Note: the PDK is modified. The flow below ran on ASAP7 with modified .lib files, in which the cells' delays, pin capacitances and power were randomly rescaled. The results are therefore not those of the original ASAP7. The other PDK files (.lef, .gds, wire RC) are unchanged.

===== src/rtl/arb_pkg.sv =====
`default_nettype none
// ============================================================================
// Package     : arb_pkg
// Description : Shared types and helpers for the rr_grant_sequencer arbiter.
//               State enum (one grant state per requester), requester count,
//               and the round-robin pick function.
//               The state encoding is chosen so that a grant state's index
//               equals (state - 1), and S_IDLE maps to index 3 (the idle
//               owner code).
// Revision    : 1.0 - initial release
// ============================================================================
package arb_pkg;

    localparam int N_REQ = 3;

    typedef enum logic [1:0] {
        S_IDLE = 2'd0,
        S_G0   = 2'd1,
        S_G1   = 2'd2,
        S_G2   = 2'd3
    } arb_state_t;

    // Next index to grant: first set bit of req searched from last+1 (mod 3).
    // Returns 3 when nothing is requesting.
    function automatic logic [1:0] rr_pick(input logic [N_REQ-1:0] req,
                                           input logic [1:0]       last);
        int c;
        rr_pick = 2'd3;
        // Walk from the farthest candidate to the nearest so the nearest wins.
        for (int i = N_REQ; i >= 1; i--) begin
            c = (int'(last) + i) % N_REQ;
            if (req[c]) begin
                rr_pick = 2'(c);
            end
        end
    endfunction

    // Grant state -> requester index; S_IDLE yields 3.
    function automatic logic [1:0] state_idx(input arb_state_t s);
        state_idx = 2'(s) - 2'd1;
    endfunction

    // Requester index -> grant state; index 3 yields S_IDLE.
    function automatic arb_state_t idx_state(input logic [1:0] idx);
        idx_state = arb_state_t'(idx + 2'd1);
    endfunction

endpackage
`default_nettype wire


===== src/rtl/arb_hold_timer.sv =====
`default_nettype none
// ============================================================================
// Module      : arb_hold_timer
// Description : Tenure counter for the arbiter. Cleared on grant entry,
//               counts while enabled and saturates at MAX_HOLD-1.
// Ports       : clk, rst      - clock, synchronous active-high reset
//               clear         - zero the count (grant entry / exit)
//               enable        - count this cycle (a grant is active)
//               expired       - count == MAX_HOLD-1
// Revision    : 1.0 - initial release
// ============================================================================
module arb_hold_timer #(
    parameter int MAX_HOLD = 8,
    parameter int CNT_W    = $clog2(MAX_HOLD)
) (
    input  logic clk,
    input  logic rst,
    input  logic clear,
    input  logic enable,
    output logic expired
);

    localparam logic [CNT_W-1:0] c_last = CNT_W'(MAX_HOLD - 1);

    logic [CNT_W-1:0] r_cnt;

    always_ff @(posedge clk) begin
        if (rst) begin
            r_cnt <= '0;
        end else if (clear) begin
            r_cnt <= '0;
        end else if (enable && (r_cnt != c_last)) begin
            // Saturate rather than wrap; the FSM releases on expiry anyway.
            r_cnt <= r_cnt + 1'b1;
        end
    end

    assign expired = (r_cnt == c_last);

endmodule
`default_nettype wire


===== src/rtl/rr_grant_sequencer.sv =====
`default_nettype none
// ============================================================================
// Module      : rr_grant_sequencer
// Description : Three-requester round-robin arbiter with a bounded tenure.
//               Registered one-hot grant, rotation 0->1->2->0 skipping idle
//               requesters, direct handoff on release, forced release after
//               MAX_HOLD grant cycles.
// Ports       : clk, rst  - clock, synchronous active-high reset
//               req[2:0]  - level requests
//               done[2:0] - release, honoured only for the current owner
//               gnt[2:0]  - registered grant, one-hot or zero
//               owner     - current owner index, 3 when idle
//               busy      - any grant active
//               timeout   - one-cycle pulse after a counter-only release
// Config      : ARB_TRACE_EN - when defined, prints each state change with
//               its cause; cycle behaviour is unchanged.
// Revision    : 1.0 - initial release
// ============================================================================
module rr_grant_sequencer
    import arb_pkg::*;
#(
    parameter int MAX_HOLD = 8,
    parameter int CNT_W    = $clog2(MAX_HOLD)
) (
    input  logic             clk,
    input  logic             rst,
    input  logic [N_REQ-1:0] req,
    input  logic [N_REQ-1:0] done,
    output logic [N_REQ-1:0] gnt,
    output logic [1:0]       owner,
    output logic             busy,
    output logic             timeout
);

    arb_state_t       r_state;
    logic [1:0]       r_last;
    logic [N_REQ-1:0] r_gnt;
    logic [1:0]       r_owner;
    logic             r_busy;
    logic             r_timeout;

    arb_state_t       w_next;
    logic             w_in_grant;
    logic [1:0]       w_k;
    logic [N_REQ-1:0] w_k_oh;
    logic             w_req_k;
    logic             w_done_k;
    logic             w_expired;
    logic             w_release;
    logic             w_forced;
    logic [1:0]       w_pick;

    always_comb begin
        w_in_grant = (r_state != S_IDLE);
        w_k        = state_idx(r_state);
        // Index 3 shifts out entirely, so idle selects no requester.
        w_k_oh     = N_REQ'(3'b001 << w_k);
        w_req_k    = |(req & w_k_oh);
        w_done_k   = |(done & w_k_oh);
        w_release  = w_in_grant && (w_done_k || !w_req_k || w_expired);
        w_forced   = w_in_grant && w_expired && !w_done_k && w_req_k;
        // On a handoff the releasing requester is masked out, so it can
        // never be re-granted on the same edge.
        if (w_in_grant) begin
            w_pick = rr_pick(req & ~w_k_oh, w_k);
        end else begin
            w_pick = rr_pick(req, r_last);
        end
        if (!w_in_grant || w_release) begin
            w_next = idx_state(w_pick);
        end else begin
            w_next = r_state;
        end
    end

    always_ff @(posedge clk) begin
        if (rst) begin
            r_state   <= S_IDLE;
            r_last    <= 2'd2;
            r_gnt     <= '0;
            r_owner   <= 2'd3;
            r_busy    <= 1'b0;
            r_timeout <= 1'b0;
        end else begin
            r_state   <= w_next;
            r_gnt     <= N_REQ'(3'b001 << state_idx(w_next));
            r_owner   <= state_idx(w_next);
            r_busy    <= (w_next != S_IDLE);
            r_timeout <= w_forced;
            if (w_release) begin
                r_last <= w_k;
            end
        end
    end

    // Every state change is either a grant entry, a handoff or a return to
    // idle, so clearing on change gives a fresh count for each tenure.
    arb_hold_timer #(
        .MAX_HOLD (MAX_HOLD),
        .CNT_W    (CNT_W)
    ) u_hold_timer (
        .clk     (clk),
        .rst     (rst),
        .clear   (w_next != r_state),
        .enable  (w_in_grant),
        .expired (w_expired)
    );

    assign gnt     = r_gnt;
    assign owner   = r_owner;
    assign busy    = r_busy;
    assign timeout = r_timeout;

`ifdef ARB_TRACE_EN
    always_ff @(posedge clk) begin
        if (!rst && (w_next != r_state)) begin
            if (!w_in_grant) begin
                $display("%0t arb: %s -> %s cause=req", $time, r_state.name(), w_next.name());
            end else if (w_done_k) begin
                $display("%0t arb: %s -> %s cause=done", $time, r_state.name(), w_next.name());
            end else if (!w_req_k) begin
                $display("%0t arb: %s -> %s cause=drop", $time, r_state.name(), w_next.name());
            end else begin
                $display("%0t arb: %s -> %s cause=timeout", $time, r_state.name(), w_next.name());
            end
        end
    end
`else
    // Trace disabled: no display logic is built.
`endif

endmodule
`default_nettype wire


===== config.mk =====
export PLATFORM = asap7
export DESIGN_NAME = rr_grant_sequencer
export DESIGN_NICKNAME = d
export VERILOG_FILES = /design/src/rtl/arb_pkg.sv /design/src/rtl/arb_hold_timer.sv /design/src/rtl/rr_grant_sequencer.sv
export SDC_FILE = /design/constraint.sdc
export NUM_CORES = 1
export LEC_CHECK = 0
export ABC_AREA = 1
export BUFFER_PORTS_ARGS = -buffer_cell BUFx2_ASAP7_75t_R
export CAP_MARGIN = 20
export CORE_ASPECT_RATIO = 1.5
export CORE_UTILIZATION = 42
export CORNER = TC
export CTS_CLUSTER_SIZE = 12
export DETAILED_ROUTE_END_ITERATION = 12
export HOLD_SLACK_MARGIN = 5.0
export PLACE_DENSITY_LB_ADDON = 0.08
export SLEW_MARGIN = 20
export SYNTH_ARGS = -nofsm -noshare
export SYNTH_HDL_FRONTEND = slang
export SYNTH_HIERARCHICAL = 1
export SYNTH_MINIMUM_KEEP_SIZE = 0
export SYNTH_SLANG_ARGS = --single-unit
export TC_NLDM_LIB_FILES = /design/modified/asap7sc7p5t_AO_RVT_TT_nldm_211120.lib /design/modified/asap7sc7p5t_INVBUF_RVT_TT_nldm_220122.lib /design/modified/asap7sc7p5t_OA_RVT_TT_nldm_211120.lib /design/modified/asap7sc7p5t_SIMPLE_RVT_TT_nldm_211120.lib /design/modified/asap7sc7p5t_SEQ_RVT_TT_nldm_220123.lib

===== constraint.sdc =====
# times in ps, capacitances in fF
create_clock -name clk -period 680 [get_ports clk]
set_clock_uncertainty 5 [all_clocks]
set_input_delay 170 -clock clk [delete_from_list [all_inputs] [get_ports clk]]
set_output_delay 170 -clock clk [all_outputs]
set_load 1 [all_outputs]

===== asap7_excerpts/config.mk =====
# Excerpt of asap7/config.mk
# The design's config.mk overrides what is set with ?=.
export DONT_USE_CELLS          = *x1p*_ASAP7* *xp*_ASAP7*
export DONT_USE_CELLS          += SDF* ICG*
export PLACE_DENSITY ?= 0.60
export MIN_ROUTING_LAYER       ?= M2
export MIN_CLK_ROUTING_LAYER   ?= M4
export MAX_ROUTING_LAYER       ?= M7

===== asap7_excerpts/tech.lef =====
# Excerpt of asap7/lef/asap7_tech_1x_201209.lef
LAYER M2
  TYPE ROUTING ;
  DIRECTION HORIZONTAL ;
  WIDTH 0.018 ;
  PITCH 0.045 0.036 ;
END M2
LAYER M3
  TYPE ROUTING ;
  DIRECTION VERTICAL ;
  PITCH 0.036 ;
  WIDTH 0.018 ;
END M3
LAYER M4
  TYPE ROUTING ;
  DIRECTION HORIZONTAL ;
  PITCH 0.048 ;
  WIDTH 0.024 ;
END M4
LAYER M5
  TYPE ROUTING ;
  DIRECTION VERTICAL ;
  PITCH 0.048 ;
  WIDTH 0.024 ;
END M5
LAYER M6
  TYPE ROUTING ;
  DIRECTION HORIZONTAL ;
  PITCH 0.064 ;
  WIDTH 0.032 ;
END M6
LAYER M7
  TYPE ROUTING ;
  DIRECTION VERTICAL ;
  PITCH 0.064 ;
  WIDTH 0.032 ;
  TYPE ROUTING ;
  DIRECTION VERTICAL ;
END M7
# Excerpt of asap7/lef/asap7sc7p5t_28_R_1x_220121a.lef
SITE asap7sc7p5t
  CLASS CORE ;
  SIZE 0.054 BY 0.270 ;
END asap7sc7p5t

===== asap7_excerpts/setRC.tcl =====
# Excerpt of asap7/setRC.tcl
# kohm/um and fF/um, for estimates until the routed wires are extracted.
set_layer_rc -layer M2 -resistance 4.62311E-02 -capacitance 1.84542E-01
set_layer_rc -layer M3 -resistance 3.63251E-02 -capacitance 1.53955E-01
set_layer_rc -layer M4 -resistance 2.03083E-02 -capacitance 1.89434E-01
set_layer_rc -layer M5 -resistance 1.93005E-02 -capacitance 1.71593E-01
set_layer_rc -layer M6 -resistance 1.18619E-02 -capacitance 1.76146E-01
set_layer_rc -layer M7 -resistance 1.25311E-02 -capacitance 1.47030E-01
set_wire_rc -signal -resistance 3.23151E-02 -capacitance 1.73323E-01
set_wire_rc -clock -resistance 5.13971E-02 -capacitance 1.44549E-01

===== asap7_excerpts/modified/cells.lib =====
/* modified .lib: these are not the original PDK's values */
/* Excerpt of the modified library that the flow read. Cells: for some kinds of gate, the type with
   the most instances after synthesis. Some cells of the worst setup path after layout are included.
   Delay tables are given for some arcs of that path, cut to the rows and columns near its slews and
   loads. Of an arc's conditions, only those that set its delay on the path are kept. Further tables
   are examples, with their first few index points only. Units and nominal conditions, the same in
   each file, are given once. Everything else is left out. */
/* /design/modified/asap7sc7p5t_AO_RVT_TT_nldm_211120.lib (modified) */
library (asap7sc7p5t_AO_RVT_TT_nldm_211120) {
  delay_model : table_lookup;
  capacitive_load_unit (1,ff);
  leakage_power_unit : "1pW";
  time_unit : "1ps";
  voltage_unit : "1V";
  input_threshold_pct_fall : 50;
  input_threshold_pct_rise : 50;
  nom_voltage : 0.7;
  output_threshold_pct_fall : 50;
  output_threshold_pct_rise : 50;
  slew_lower_threshold_pct_fall : 10;
  slew_lower_threshold_pct_rise : 10;
  slew_upper_threshold_pct_fall : 90;
  slew_upper_threshold_pct_rise : 90;
  lu_table_template (delay_template_7x7_x1) {
    variable_1 : input_net_transition;
    variable_2 : total_output_net_capacitance;
  }
  cell (AOI21x1_ASAP7_75t_R) {
    area : 0.11664;
    leakage_power () {
      value : 147.272;
    }
    pin (Y) {
      direction : output;
      function : "(!A1 * !B) + (!A2 * !B)";
      max_capacitance : 23.04;
      timing () {
        related_pin : "A1";
        timing_sense : negative_unate;
        timing_type : combinational;
        cell_rise (delay_template_7x7_x1) {
          index_1 ("5, 10, 20");
          index_2 ("0.36, 0.72, 1.44");
          values ( \
            "15.8723, 18.8406, 24.5442", \
            "18.295, 21.2352, 26.9729", \
            "21.9099, 25.4494, 31.8255" \
          );
        }
      }
    }
    pin (A1) {
      direction : input;
      capacitance : 1.12365;
    }
    pin (A2) {
      direction : input;
      capacitance : 0.972922;
    }
    pin (B) {
      direction : input;
      capacitance : 1.14571;
    }
  }
}
/* /design/modified/asap7sc7p5t_INVBUF_RVT_TT_nldm_220122.lib (modified) */
library (asap7sc7p5t_INVBUF_RVT_TT_nldm_211120) {
  lu_table_template (delay_template_7x7_x1) {
    variable_1 : input_net_transition;
    variable_2 : total_output_net_capacitance;
  }
  cell (BUFx12f_ASAP7_75t_R) {
    area : 0.26244;
    leakage_power () {
      value : 875.843;
    }
    pin (Y) {
      direction : output;
      function : "A";
      max_capacitance : 368.64;
      timing () {
        related_pin : "A";
        timing_sense : positive_unate;
        timing_type : combinational;
        cell_rise (delay_template_7x7_x1) {
          index_1 ("5, 10, 20");
          index_2 ("5.76, 11.52, 23.04");
          values ( \
            "22.1719, 25.9518, 32.517", \
            "24.7631, 28.5386, 35.1108", \
            "29.4832, 33.2407, 39.8176" \
          );
        }
      }
    }
    pin (A) {
      direction : input;
      capacitance : 3.02232;
    }
  }
  cell (INVx1_ASAP7_75t_R) {
    area : 0.04374;
    leakage_power () {
      value : 53.7167;
    }
    pin (Y) {
      direction : output;
      function : "!A";
      max_capacitance : 46.08;
      timing () {
        related_pin : "A";
        timing_sense : negative_unate;
        timing_type : combinational;
        cell_fall (delay_template_7x7_x1) {
          index_1 ("10, 20, 40");
          index_2 ("0.72, 1.44, 2.88, 5.76");
          values ( \
            "11.1839, 14.7314, 21.5134, 35.0163", \
            "14.6538, 19.3927, 26.6825, 40.1606", \
            "19.2401, 25.8428, 35.6456, 50.821" \
          );
        }
      }
    }
    pin (A) {
      direction : input;
      capacitance : 0.650924;
    }
  }
}
/* /design/modified/asap7sc7p5t_OA_RVT_TT_nldm_211120.lib (modified) */
library (asap7sc7p5t_OA_RVT_TT_nldm_211120) {
  lu_table_template (delay_template_7x7_x1) {
    variable_1 : input_net_transition;
    variable_2 : total_output_net_capacitance;
  }
  cell (OAI21x1_ASAP7_75t_R) {
    area : 0.11664;
    leakage_power () {
      value : 130.279;
    }
    pin (Y) {
      direction : output;
      function : "(!A1 * !A2) + (!B)";
      max_capacitance : 46.08;
      timing () {
        related_pin : "A1";
        timing_sense : negative_unate;
        timing_type : combinational;
        cell_rise (delay_template_7x7_x1) {
          index_1 ("5, 10");
          index_2 ("0.72, 1.44, 2.88");
          values ( \
            "19.8367, 25.3083, 36.1674", \
            "22.7493, 28.2758, 39.2035" \
          );
        }
      }
    }
    pin (A1) {
      direction : input;
      capacitance : 1.30151;
    }
    pin (A2) {
      direction : input;
      capacitance : 1.11442;
    }
    pin (B) {
      direction : input;
      capacitance : 1.46331;
    }
  }
}
/* /design/modified/asap7sc7p5t_SIMPLE_RVT_TT_nldm_211120.lib (modified) */
library (asap7sc7p5t_SIMPLE_RVT_TT_nldm_211120) {
  lu_table_template (delay_template_7x7_x1) {
    variable_1 : input_net_transition;
    variable_2 : total_output_net_capacitance;
  }
  power_lut_template (power_template_7x7_x1) {
    variable_1 : input_transition_time;
    variable_2 : total_output_net_capacitance;
  }
  cell (AND2x2_ASAP7_75t_R) {
    area : 0.08748;
    leakage_power () {
      value : 293.581;
    }
    pin (Y) {
      direction : output;
      function : "(A * B)";
      max_capacitance : 92.16;
    }
    pin (A) {
      direction : input;
      capacitance : 0.68149;
    }
    pin (B) {
      direction : input;
      capacitance : 0.742114;
    }
  }
  cell (AND2x4_ASAP7_75t_R) {
    area : 0.1458;
    pin (Y) {
      direction : output;
      function : "(A * B)";
      max_capacitance : 184.32;
      timing () {
        related_pin : "B";
        timing_sense : positive_unate;
        timing_type : combinational;
        cell_fall (delay_template_7x7_x1) {
          index_1 ("20, 40");
          index_2 ("2.88, 5.76");
          values ( \
            "29.0099, 32.7722", \
            "36.7902, 40.6305" \
          );
        }
      }
    }
    pin (A) {
      direction : input;
      capacitance : 1.44218;
    }
    pin (B) {
      direction : input;
      capacitance : 1.39085;
    }
  }
  cell (NAND2x1_ASAP7_75t_R) {
    area : 0.08748;
    leakage_power () {
      value : 166.961;
    }
    pin (Y) {
      direction : output;
      function : "(!A) + (!B)";
      max_capacitance : 46.08;
      internal_power () {
        related_pin : "B";
        rise_power (power_template_7x7_x1) {
          index_1 ("5, 10, 20");
          index_2 ("0.72, 1.44, 2.88");
          values ( \
            "0.228796, 0.237897, 0.245269", \
            "0.219795, 0.226926, 0.235174", \
            "0.210891, 0.216316, 0.224535" \
          );
        }
      }
    }
    pin (A) {
      direction : input;
      capacitance : 0.990183;
    }
    pin (B) {
      direction : input;
      capacitance : 0.990331;
    }
  }
  cell (NAND3x1_ASAP7_75t_R) {
    area : 0.16038;
    pin (Y) {
      direction : output;
      function : "(!A) + (!B) + (!C)";
      max_capacitance : 46.08;
      timing () {
        related_pin : "A";
        timing_sense : negative_unate;
        timing_type : combinational;
        cell_fall (delay_template_7x7_x1) {
          index_1 ("20, 40, 80");
          index_2 ("1.44, 2.88");
          values ( \
            "17.141, 22.958", \
            "21.7423, 29.459", \
            "26.8579, 37.4372" \
          );
        }
      }
    }
    pin (A) {
      direction : input;
      capacitance : 1.29358;
    }
    pin (B) {
      direction : input;
      capacitance : 1.26033;
    }
    pin (C) {
      direction : input;
      capacitance : 1.208;
    }
  }
  cell (NOR2x1_ASAP7_75t_R) {
    area : 0.08748;
    leakage_power () {
      value : 91.9103;
    }
    pin (Y) {
      direction : output;
      function : "(!A * !B)";
      max_capacitance : 46.08;
      internal_power () {
        related_pin : "B";
        rise_power (power_template_7x7_x1) {
          index_1 ("5, 10");
          index_2 ("0.72, 1.44, 2.88");
          values ( \
            "0.319313, 0.325571, 0.330068", \
            "0.30919, 0.318819, 0.32149" \
          );
        }
      }
    }
    pin (A) {
      direction : input;
      capacitance : 1.23167;
    }
    pin (B) {
      direction : input;
      capacitance : 1.25113;
    }
  }
  cell (NOR2x2_ASAP7_75t_R) {
    area : 0.1458;
    pin (Y) {
      direction : output;
      function : "(!A * !B)";
      max_capacitance : 92.16;
      timing () {
        related_pin : "B";
        timing_sense : negative_unate;
        timing_type : combinational;
        cell_rise (delay_template_7x7_x1) {
          index_1 ("20, 40");
          index_2 ("1.44, 2.88, 5.76, 11.52");
          values ( \
            "13.9196, 17.9312, 24.4022, 37.1363", \
            "17.7214, 22.9552, 31.3029, 44.394" \
          );
        }
      }
    }
    pin (A) {
      direction : input;
      capacitance : 2.37487;
    }
    pin (B) {
      direction : input;
      capacitance : 2.52252;
    }
  }
  cell (XOR2x1_ASAP7_75t_R) {
    area : 0.17496;
    leakage_power () {
      value : 362.031;
    }
    pin (Y) {
      direction : output;
      function : "(A * !B) + (!A * B)";
      max_capacitance : 46.08;
      timing () {
        related_pin : "A";
        timing_sense : positive_unate;
        timing_type : combinational;
        when : "!B";
        cell_rise (delay_template_7x7_x1) {
          index_1 ("40, 80");
          index_2 ("0.72, 1.44");
          values ( \
            "45.2682, 50.4347", \
            "56.023, 61.153" \
          );
        }
      }
    }
    pin (A) {
      direction : input;
      capacitance : 1.61014;
    }
    pin (B) {
      direction : input;
      capacitance : 1.61393;
    }
  }
}
/* /design/modified/asap7sc7p5t_SEQ_RVT_TT_nldm_220123.lib (modified) */
library (asap7sc7p5t_SEQ_RVT_TT_nldm_220123) {
  lu_table_template (delay_template_7x7) {
    variable_1 : input_net_transition;
    variable_2 : total_output_net_capacitance;
  }
  power_lut_template (passive_power_template_7x1) {
    variable_1 : input_transition_time;
  }
  cell (DFFHQNx1_ASAP7_75t_R) {
    area : 0.2916;
    leakage_power () {
      value : 342.308;
    }
    pin (QN) {
      direction : output;
      function : "IQN";
      max_capacitance : 46.08;
      timing () {
        related_pin : "CLK";
        timing_sense : non_unate;
        timing_type : rising_edge;
        cell_fall (delay_template_7x7) {
          index_1 ("10, 20, 40");
          index_2 ("2.88, 5.76, 11.52");
          values ( \
            "108.623, 130.867, 167.788", \
            "114.478, 136.728, 173.662", \
            "124.552, 146.805, 183.767" \
          );
        }
      }
    }
    pin (CLK) {
      direction : input;
      capacitance : 0.507968;
      internal_power () {
        when : "(!D * !QN)";
        fall_power (passive_power_template_7x1) {
          index_1 ("5, 10, 20");
          values ( \
            "0.826325, 0.821383, 0.812889" \
          );
        }
      }
    }
    pin (D) {
      direction : input;
      capacitance : 0.59794;
    }
    ff (IQN,IQNN) {
      clocked_on : "CLK";
      next_state : "!D";
    }
  }
}

(results with the modified .lib)
# After elaboration in Yosys (flattened, before gate mapping)
# Index checks and enable logic that the tools add are counted.
totals:
  ff_bits: 14
  latch_bits: 0
  mem_bits_rw: 0
  mem_bits_ro: 0
  input_bits: 8
  output_inout_bits: 7
  n_memories: 0
classes:
  addsub: 10
  multipliers: 0
  n_div: 6
  magnitude_cmp: 6
  n_eq_ne: 3
  n_shift: 2
  n_mux: 26
  bitwise: 4
  n_reduce_logical: 16
op_table:
  columns: ["op", "count"]
  rows:
  - ["32-bit by 4-bit < comparator with 1-bit output (second input constant)", 6]
  - ["32-bit by 3-bit remainder unit with 32-bit output (second input constant)", 6]
  - ["2-bit two-way mux", 8]
  - ["2-bit by 2-bit adder with 3-bit output (second input constant)", 4]
  - ["1-bit binary-select mux with 2-bit select", 6]
  - ["1-bit two-way mux", 12]
  - ["3-bit AND", 3]
  - ["2-bit by 1-bit adder with 3-bit output (second input constant)", 2]
  - ["3-bit OR reduction", 2]
  - ["1-bit by 2-bit left shift with 3-bit output (first input constant)", 2]
  - ["1-bit logical AND", 5]
  - ["2-bit nonzero test", 2]
  - ["2-bit by 1-bit subtractor with 2-bit output (second input constant)", 2]
  - ["3-bit by 1-bit adder with 3-bit output (second input constant)", 1]
  - ["3-bit == test (second input constant)", 1]
  - ["1-bit logical NOT", 3]
  - ["1-bit logical OR", 3]
  - ["3-bit != test (second input constant)", 1]
  - ["3-bit NOT", 1]
  - ["2-bit by 1-bit adder with 2-bit output (second input constant)", 1]
  - ["2-bit != test", 1]
  - ["2-bit OR reduction", 1]

# Logic depth before layout (Yosys ltp)
depth:
  ltp_word: 15
  ltp_mapped: 17
  ltp_nobuf: 16

# Modules after synthesis
# The synthesis kept the hierarchy.
by_module_without_submodules:
  columns: ["module", "instances", "cells_per_inst", "area_each_um2", "seq_area_each_um2"]
  rows:
  - ["rr_grant_sequencer", 1, 146, 17.044, 3.208]
  - ["arb_hold_timer", 1, 22, 2.989, 0.875]

# Worst setup path before layout
# Ideal clock, no wire load.
synth_timing:
  kind: "in2reg"
  start: "input req[0]"
  end: "register u_hold_timer.r_cnt[2]"
  arrival_ps: 546.8
  required_ps: 637.0
  slack_ps: 90.2
  path_stages: 14
  cell_sequence: "BUFx4f NAND2x2 OAI21x1 NAND2x1 NAND2x1 AND2x4 NAND2x2 NOR2x2 NOR2x2 XOR2x1 NAND3x1 NOR2x2 INVx1 NOR2x1"
synth_between:
  elab_chain_cells: 12
  elab_cells_between_ends: 37
  classes_between: "add/sub (1); eq/ne (1); mux (26); bitwise (2); reduce/logical (7)"
synth_lines:
  columns: ["item", "line_no", "rtl"]
  rows:
  - ["from (decl)", "rr_grant_sequencer.sv:27", "input logic [N_REQ-1:0] req,"]
  - ["3-bit AND", "rr_grant_sequencer.sv:65", "w_pick = rr_pick(req & ~w_k_oh, w_k);"]
  - ["1-bit binary-select mux with 2-bit select", "arb_pkg.sv:32", "if (req[c]) begin"]
  - ["1-bit two-way mux (implied by the code) (2 in a row)", "arb_pkg.sv:32", null]
  - ["2-bit two-way mux (3 in a row)", "arb_pkg.sv:32", null]
  - ["2-bit two-way mux", "rr_grant_sequencer.sv:64", "if (w_in_grant) begin"]
  - ["2-bit by 1-bit adder with 2-bit output", "arb_pkg.sv:45", "idx_state = arb_state_t'(idx + 2'd1);"]
  - ["2-bit two-way mux *", "rr_grant_sequencer.sv:69", "if (!w_in_grant || w_release) begin"]
  - ["2-bit != test *", "rr_grant_sequencer.sv:104", ".clear (w_next != r_state),"]
  - ["2-bit OR reduction (no line) *", null, null]
  - ["to (signal assigned)", "arb_hold_timer.sv:34", "r_cnt <= r_cnt + 1'b1;"]
  - ["to (decl)", "arb_hold_timer.sv:25", "logic [CNT_W-1:0] r_cnt;"]
# Every way passes the cells marked *; elsewhere a longest branch is shown, timed or not. The select of a mux whose other input is x is not followed.
# A chain may end at the register's enable or synchronous reset.

# Final worst setup path
layout_timing:
  start: "register r_state[0]"
  end: "register u_hold_timer.r_cnt[2]"
layout_between:
  elab_chain_cells: 15
  elab_cells_between_ends: 39
  classes_between: "add/sub (5); div (3); eq/ne (1); shift (1); mux (14); bitwise (4); reduce/logical (11)"
layout_lines:
  columns: ["item", "line_no", "rtl"]
  rows:
  - ["from (decl)", "rr_grant_sequencer.sv:35", "arb_state_t r_state;"]
  - ["from (signal assigned)", "rr_grant_sequencer.sv:85", "r_state <= w_next;"]
  - ["parallel branches: the longest is 15 deep, another holds 32-bit by 3-bit remainder unit with 32-bit output", null, null]
# Several ways; the timed one is not identified. The select of a mux whose other input is x is not followed.

# The excerpt's cells in the synthesized netlist
synth_cells_by_type:
  columns: ["cell", "count", "area_um2"]
  rows:
  - ["NAND2x1", 30, 2.624]
  - ["NOR2x1", 30, 2.624]
  - ["INVx1", 19, 0.831]
  - ["DFFHQNx1", 14, 4.082]
  - ["NOR2x2", 12, 1.750]
  - ["NAND3x1", 8, 1.283]
  - ["AND2x2", 5, 0.437]
  - ["AND2x4", 4, 0.583]
  - ["AOI21x1", 3, 0.350]
  - ["BUFx12f", 2, 0.525]
  - ["XOR2x1", 1, 0.175]
  - ["OAI21x1", 1, 0.117]
  - ["other types (14)", 39, 4.651]
  - ["all cells", 168, 20.033]

# Cell delays on the worst setup path of the routed design
# With extracted wires. A load is pins plus wire; the timer also models wire resistance, so a delay can differ from the table's value at that load.
layout_launch:
  kind: "reg2reg"
  launch_clock_arrival_ps: 65.2
layout_arcs:
  columns: ["cell", "arc", "edge_in_out", "input_wire_delay_ps", "in_slew_ps", "output_load_fF", "cell_delay_ps", "t_out_ps"]
  rows:
  - ["DFFHQNx1", "CLK -> QN", "rise -> fall", 0.0, 36.9, 10.04, 172.2, 237.4]
  - ["INVx2", "A -> Y", "fall -> rise", 0.4, 151.6, 3.92, 59.7, 297.5]
  - ["NOR2x1", "B -> Y", "rise -> fall", 0.4, 74.2, 2.25, 33.5, 331.3]
  - ["NAND2x1", "A -> Y", "fall -> rise", 0.2, 40.7, 1.04, 30.0, 361.5]
  - ["NAND2x1", "A -> Y", "rise -> fall", 0.1, 29.8, 2.62, 23.9, 385.5]
  - ["AND2x4", "B -> Y", "fall -> fall", 0.3, 35.6, 3.08, 35.2, 421.0]
  - ["NAND2x2", "B -> Y", "fall -> rise", 0.3, 13.3, 8.10, 32.1, 453.5]
  - ["NOR2x2", "B -> Y", "rise -> fall", 0.5, 59.4, 2.56, 24.2, 478.2]
  - ["NOR2x2", "B -> Y", "fall -> rise", 0.2, 25.5, 7.22, 29.2, 507.7]
  - ["XOR2x1", "A -> Y", "rise -> rise", 0.4, 43.5, 1.40, 51.0, 559.1]
  - ["NAND3x1", "A -> Y", "rise -> fall", 0.1, 46.7, 2.65, 29.3, 588.5]
  - ["NOR2x2", "B -> Y", "fall -> rise", 0.3, 37.9, 2.83, 22.1, 610.9]
  - ["INVx1", "A -> Y", "rise -> fall", 0.2, 27.2, 2.53, 27.8, 638.9]
  - ["NOR2x1", "A -> Y", "fall -> rise", 0.1, 33.7, 0.71, 17.5, 656.6]
layout_capture:
  arrival_ps: 656.6
  required_ps: 718.4
  slack_ps: 61.7

(results with the modified .lib)
==> flow_summary_export.csv <==
group,metric,value,unit
routing,routed_via_density,4.72,
floorplanning,initial_core_util,43.0,%
routing,dr_total_vias,1166,
global_route,grt-ovfl-total,0,
yosys,synth.avg_cell_area,0.119,um2
finish,final_cell_mix,"NOR2x1 (30), NAND2x1 (30), INVx1 (19)",
timing,max_freq,1620,MHz
yosys,synth_fa_ha_area_share,0,%
outcome,status,"completed",
floorplanning,number_of_top_level_pins,15,
clocking,clock_root_buffer,"BUFx2",
min_path,holdCritPathClass,"flop to flop",
yosys,dominant_combinational_cell_family_by_area_after_synthesis,"simple AND/OR/NAND/NOR gates",
clocking,cts-hold-fix-buffers,0,
placed_design,gp_congestion,0.500,
pwr,peakVddDrop,0.00535,V
finish,num-nets-final,195,
floorplanning,fp.coreArea,46.6,um2
timing,rsz_0062_raised_after_global_routing,"no",
clocking,max_clock_buf_depth,2,
pwr,p_total,0.299,mW
yosys,mappedNetlistArea,20.0,um2
clocking,cts.htree.levels,1,
timing,finalSetupTns,0,ps
routing,m3_wirelength,175,um
floorplanning,rows,31,
floorplanning,die_height,10.5,um
worst_setup_path,timing.critical_path.cells,"INVx2 > NOR2x1 > NAND2x1 > NAND2x1 > AND2x4 > NAND2x2 > NOR2x2 > NOR2x2 > XOR2x1 > NAND3x1 > NOR2x2 > INVx1 > NOR2x1",
yosys,post_synthesis_simple_gate_area_fraction,60.8,%
clocking,worst_skew_pair.late_latency,66,ps
timing,worst-slew-pin-transition,181,ps
yosys,synth-xor-area-share,0.873,%
worst_setup_path,worstSetupEndpointType,"flop",
routing,drt.antenna.violating_nets,0,
yosys,ys.warnings.count,33,
timing,period_minus_slack,618,ps
routing,dr.first_iter.drc_count,2,
clocking,cts-resized-gates,0,
yosys,synth_cells,168,
placed_design,numPortBuffers,14,
floorplanning,die_ar,79.9,um2
worst_setup_path,crit_buf_inv,2,
routing,m4WireLength,12,um
global_route,global_route.usage.total,5.18,%
global_route,largest_net_degree_at_the_start_of_global_routing,11,
finish,final_layout_size_suffix_gt1_share,37.3,%
yosys,ys_seq_elements,14,
worst_setup_path,worstSetupPathType,"flop to flop",
worst_setup_path,slowest_cell_on_the_critical_path,"DFFHQNx1",
routing,m2_length,105,um
yosys,part_of_the_yosys_area_used_for_sequential_elements,20.4,%
floorplanning,dieWidth,7.64,um
finish,final_core_util,48.5,%
finish,final-seq-area,4.08,um2
worst_setup_path,timing.critical_path.mode_cell,"NOR2x2",
clocking,post-cts-setup-buffer-count,0,
timing,finalSetupViolCount,0,
routing,drt_pass1_iterations,2,
timing,final_min_period_over_clock_period,90.9,%
global_route,grt_pass1_wl,538,um
clocking,clkSlewWorstSetupHoldPaths,38,ps
run,max-cap-violations,0,
routing,route.detailed.drc,0,
worst_setup_path,critical_path.max_stage_delay,172,ps
global_route,via_count_of_the_first_global_routing_pass,1267,
routing,avgRoutedWirePerCell,1.23,um
worst_setup_path,setup_crit_start_kind,"flop",
finish,fill_cells,266,
finish,area_occupied_by_multi_input_gates,13.2,um2
clocking,cts_inserted_buffers,3,
finish,syn2layout_area_growth,12.7,%
worst_setup_path,worstPathArrival,657,ps
pwr,static-leakage-power,24.2,nW
finish,n_antenna_cell,0,
yosys,post_synth_num_cell_types,26,
placed_design,place.detailed.hpwl,272,um
clocking,cts.sinks,14,
timing,hold_viol,0,
worst_setup_path,timing.critical_path.fanout_max,7,
yosys,synthesis.nets,176,
worst_setup_path,worst_path_dominant_cell_family,"simple AND/OR/NAND/NOR gates",
timing,final-max-slew-violation-count,0,
routing,totalWireLength,303,um
timing,worst_slew_margin_rel,43.4,%
pwr,power_per_cell_area,13200,nW/um2
yosys,synth-compound-area-share,4.37,%
worst_setup_path,cp.required,718,ps
clocking,tritoncts,"done",
## worst reg2reg max path: stages, from the launching register on
cell	delay [ps]
DFFHQNx1	172
INVx2	60
NOR2x1	34
NAND2x1	30
NAND2x1	24
AND2x4	36
NAND2x2	32
NOR2x2	25
NOR2x2	29
XOR2x1	51
NAND3x1	29
NOR2x2	22
INVx1	28
NOR2x1	18
## cell type report
| class | count | area share, % |
|---|---|---|
| flip-flops and latches | 14 | 18.1 |
| well taps | 62 | 8.01 |
| multi-input cells | 118 | 58.6 |
| inverters | 31 | 7.94 |
| clock buffers | 3 | 0.968 |
| repair buffers | 19 | 6.46 |
## metal layers
layer | vias up | track usage [%] | part of all wire [%]
M1 | 524 | - | -
M2 | 610 | 9.54 | 35
M3 | 22 | 11.9 | 58
M4 | 10 | 1.34 | 4.0
M5 | 0 | 2.04 | 3.6
M6 | 0 | 0 | 0
M7 | - | 0 | 0
## power breakdown
part	switching (mW)	total [mW]	leakage, nW	internal, mW
logic	0.130	0.220	19.3	0.0895
clock network	0.00812	0.0152	0.219	0.00710
registers	0.00689	0.0641	4.67	0.0572
total	0.145	0.299	24.2	0.154
## sequential cells by signal (all words and copies together), names as in the netlist
register	flops
gnt	3
u_hold_timer/r_cnt	3
owner	2
r_last	2
r_state	2
busy	1
timeout	1
## per-stage QoR
step	hold WS (ps)	area, um2	setup WS, ps	std cells
finish	126	22.6	61.7	247
global route	125	22.6	31.0	247
CTS	126	22.6	55.4	247
detailed placement	127	22.4	26.2	244
global placement	128	22.4	29.9	244
floorplan	124	20.0	90.2	168
## path summary, 6_finish.rpt
path | startpoint | end | slack (ps) | depth (start not counted)
setup / recovery | r_state[0]$_SDFF_PP0_ | u_hold_timer/r_cnt[2]$_SDFFE_PP0P_ | 62 | 13
hold reg to reg | u_hold_timer/r_cnt[2]$_SDFFE_PP0P_ | u_hold_timer/r_cnt[1]$_SDFFE_PP0P_ | 126 | 3
setup reg to reg | r_state[0]$_SDFF_PP0_ | u_hold_timer/r_cnt[2]$_SDFFE_PP0P_ | 62 | 13
hold / removal | u_hold_timer/r_cnt[2]$_SDFFE_PP0P_ | u_hold_timer/r_cnt[1]$_SDFFE_PP0P_ | 126 | 3
## cell usage after synthesis
| cell type | instances | area share [%] |
|---|---|---|
| NAND2x1 | 30 | 13 |
| NOR2x1 | 30 | 13 |
| INVx1 | 19 | 4.1 |
| DFFHQNx1 | 14 | 20 |
| NAND2x2 | 13 | 9.5 |
| NOR2x2 | 12 | 8.7 |
| NAND3x1 | 8 | 6.4 |
| INVx2 | 7 | 2.0 |
| AND2x2 | 5 | 2.2 |
| AND2x4 | 4 | 2.9 |
| AND3x1 | 3 | 1.3 |
| AO21x1 | 3 | 1.3 |
| AOI21x1 | 3 | 1.7 |
| BUFx12f | 2 | 2.6 |
| BUFx6f | 2 | 1.5 |
| INVx4 | 2 | 0.87 |
| NOR3x1 | 2 | 1.6 |
| AND4x1 | 1 | 0.51 |
| AOI22x1 | 1 | 0.73 |
| BUFx4f | 1 | 0.58 |
| INVx11 | 1 | 0.95 |
| INVx3 | 1 | 0.36 |
| INVx6 | 1 | 0.58 |
| NAND3x2 | 1 | 1.5 |
| OAI21x1 | 1 | 0.58 |
| XOR2x1 | 1 | 0.87 |
## cell families after synthesis
family	after synthesis
compound gates	8
buf+inv	36
simple gates	109
xor+xnor	1
flops	14
Note: power is estimated with default switching activity, not from simulation.
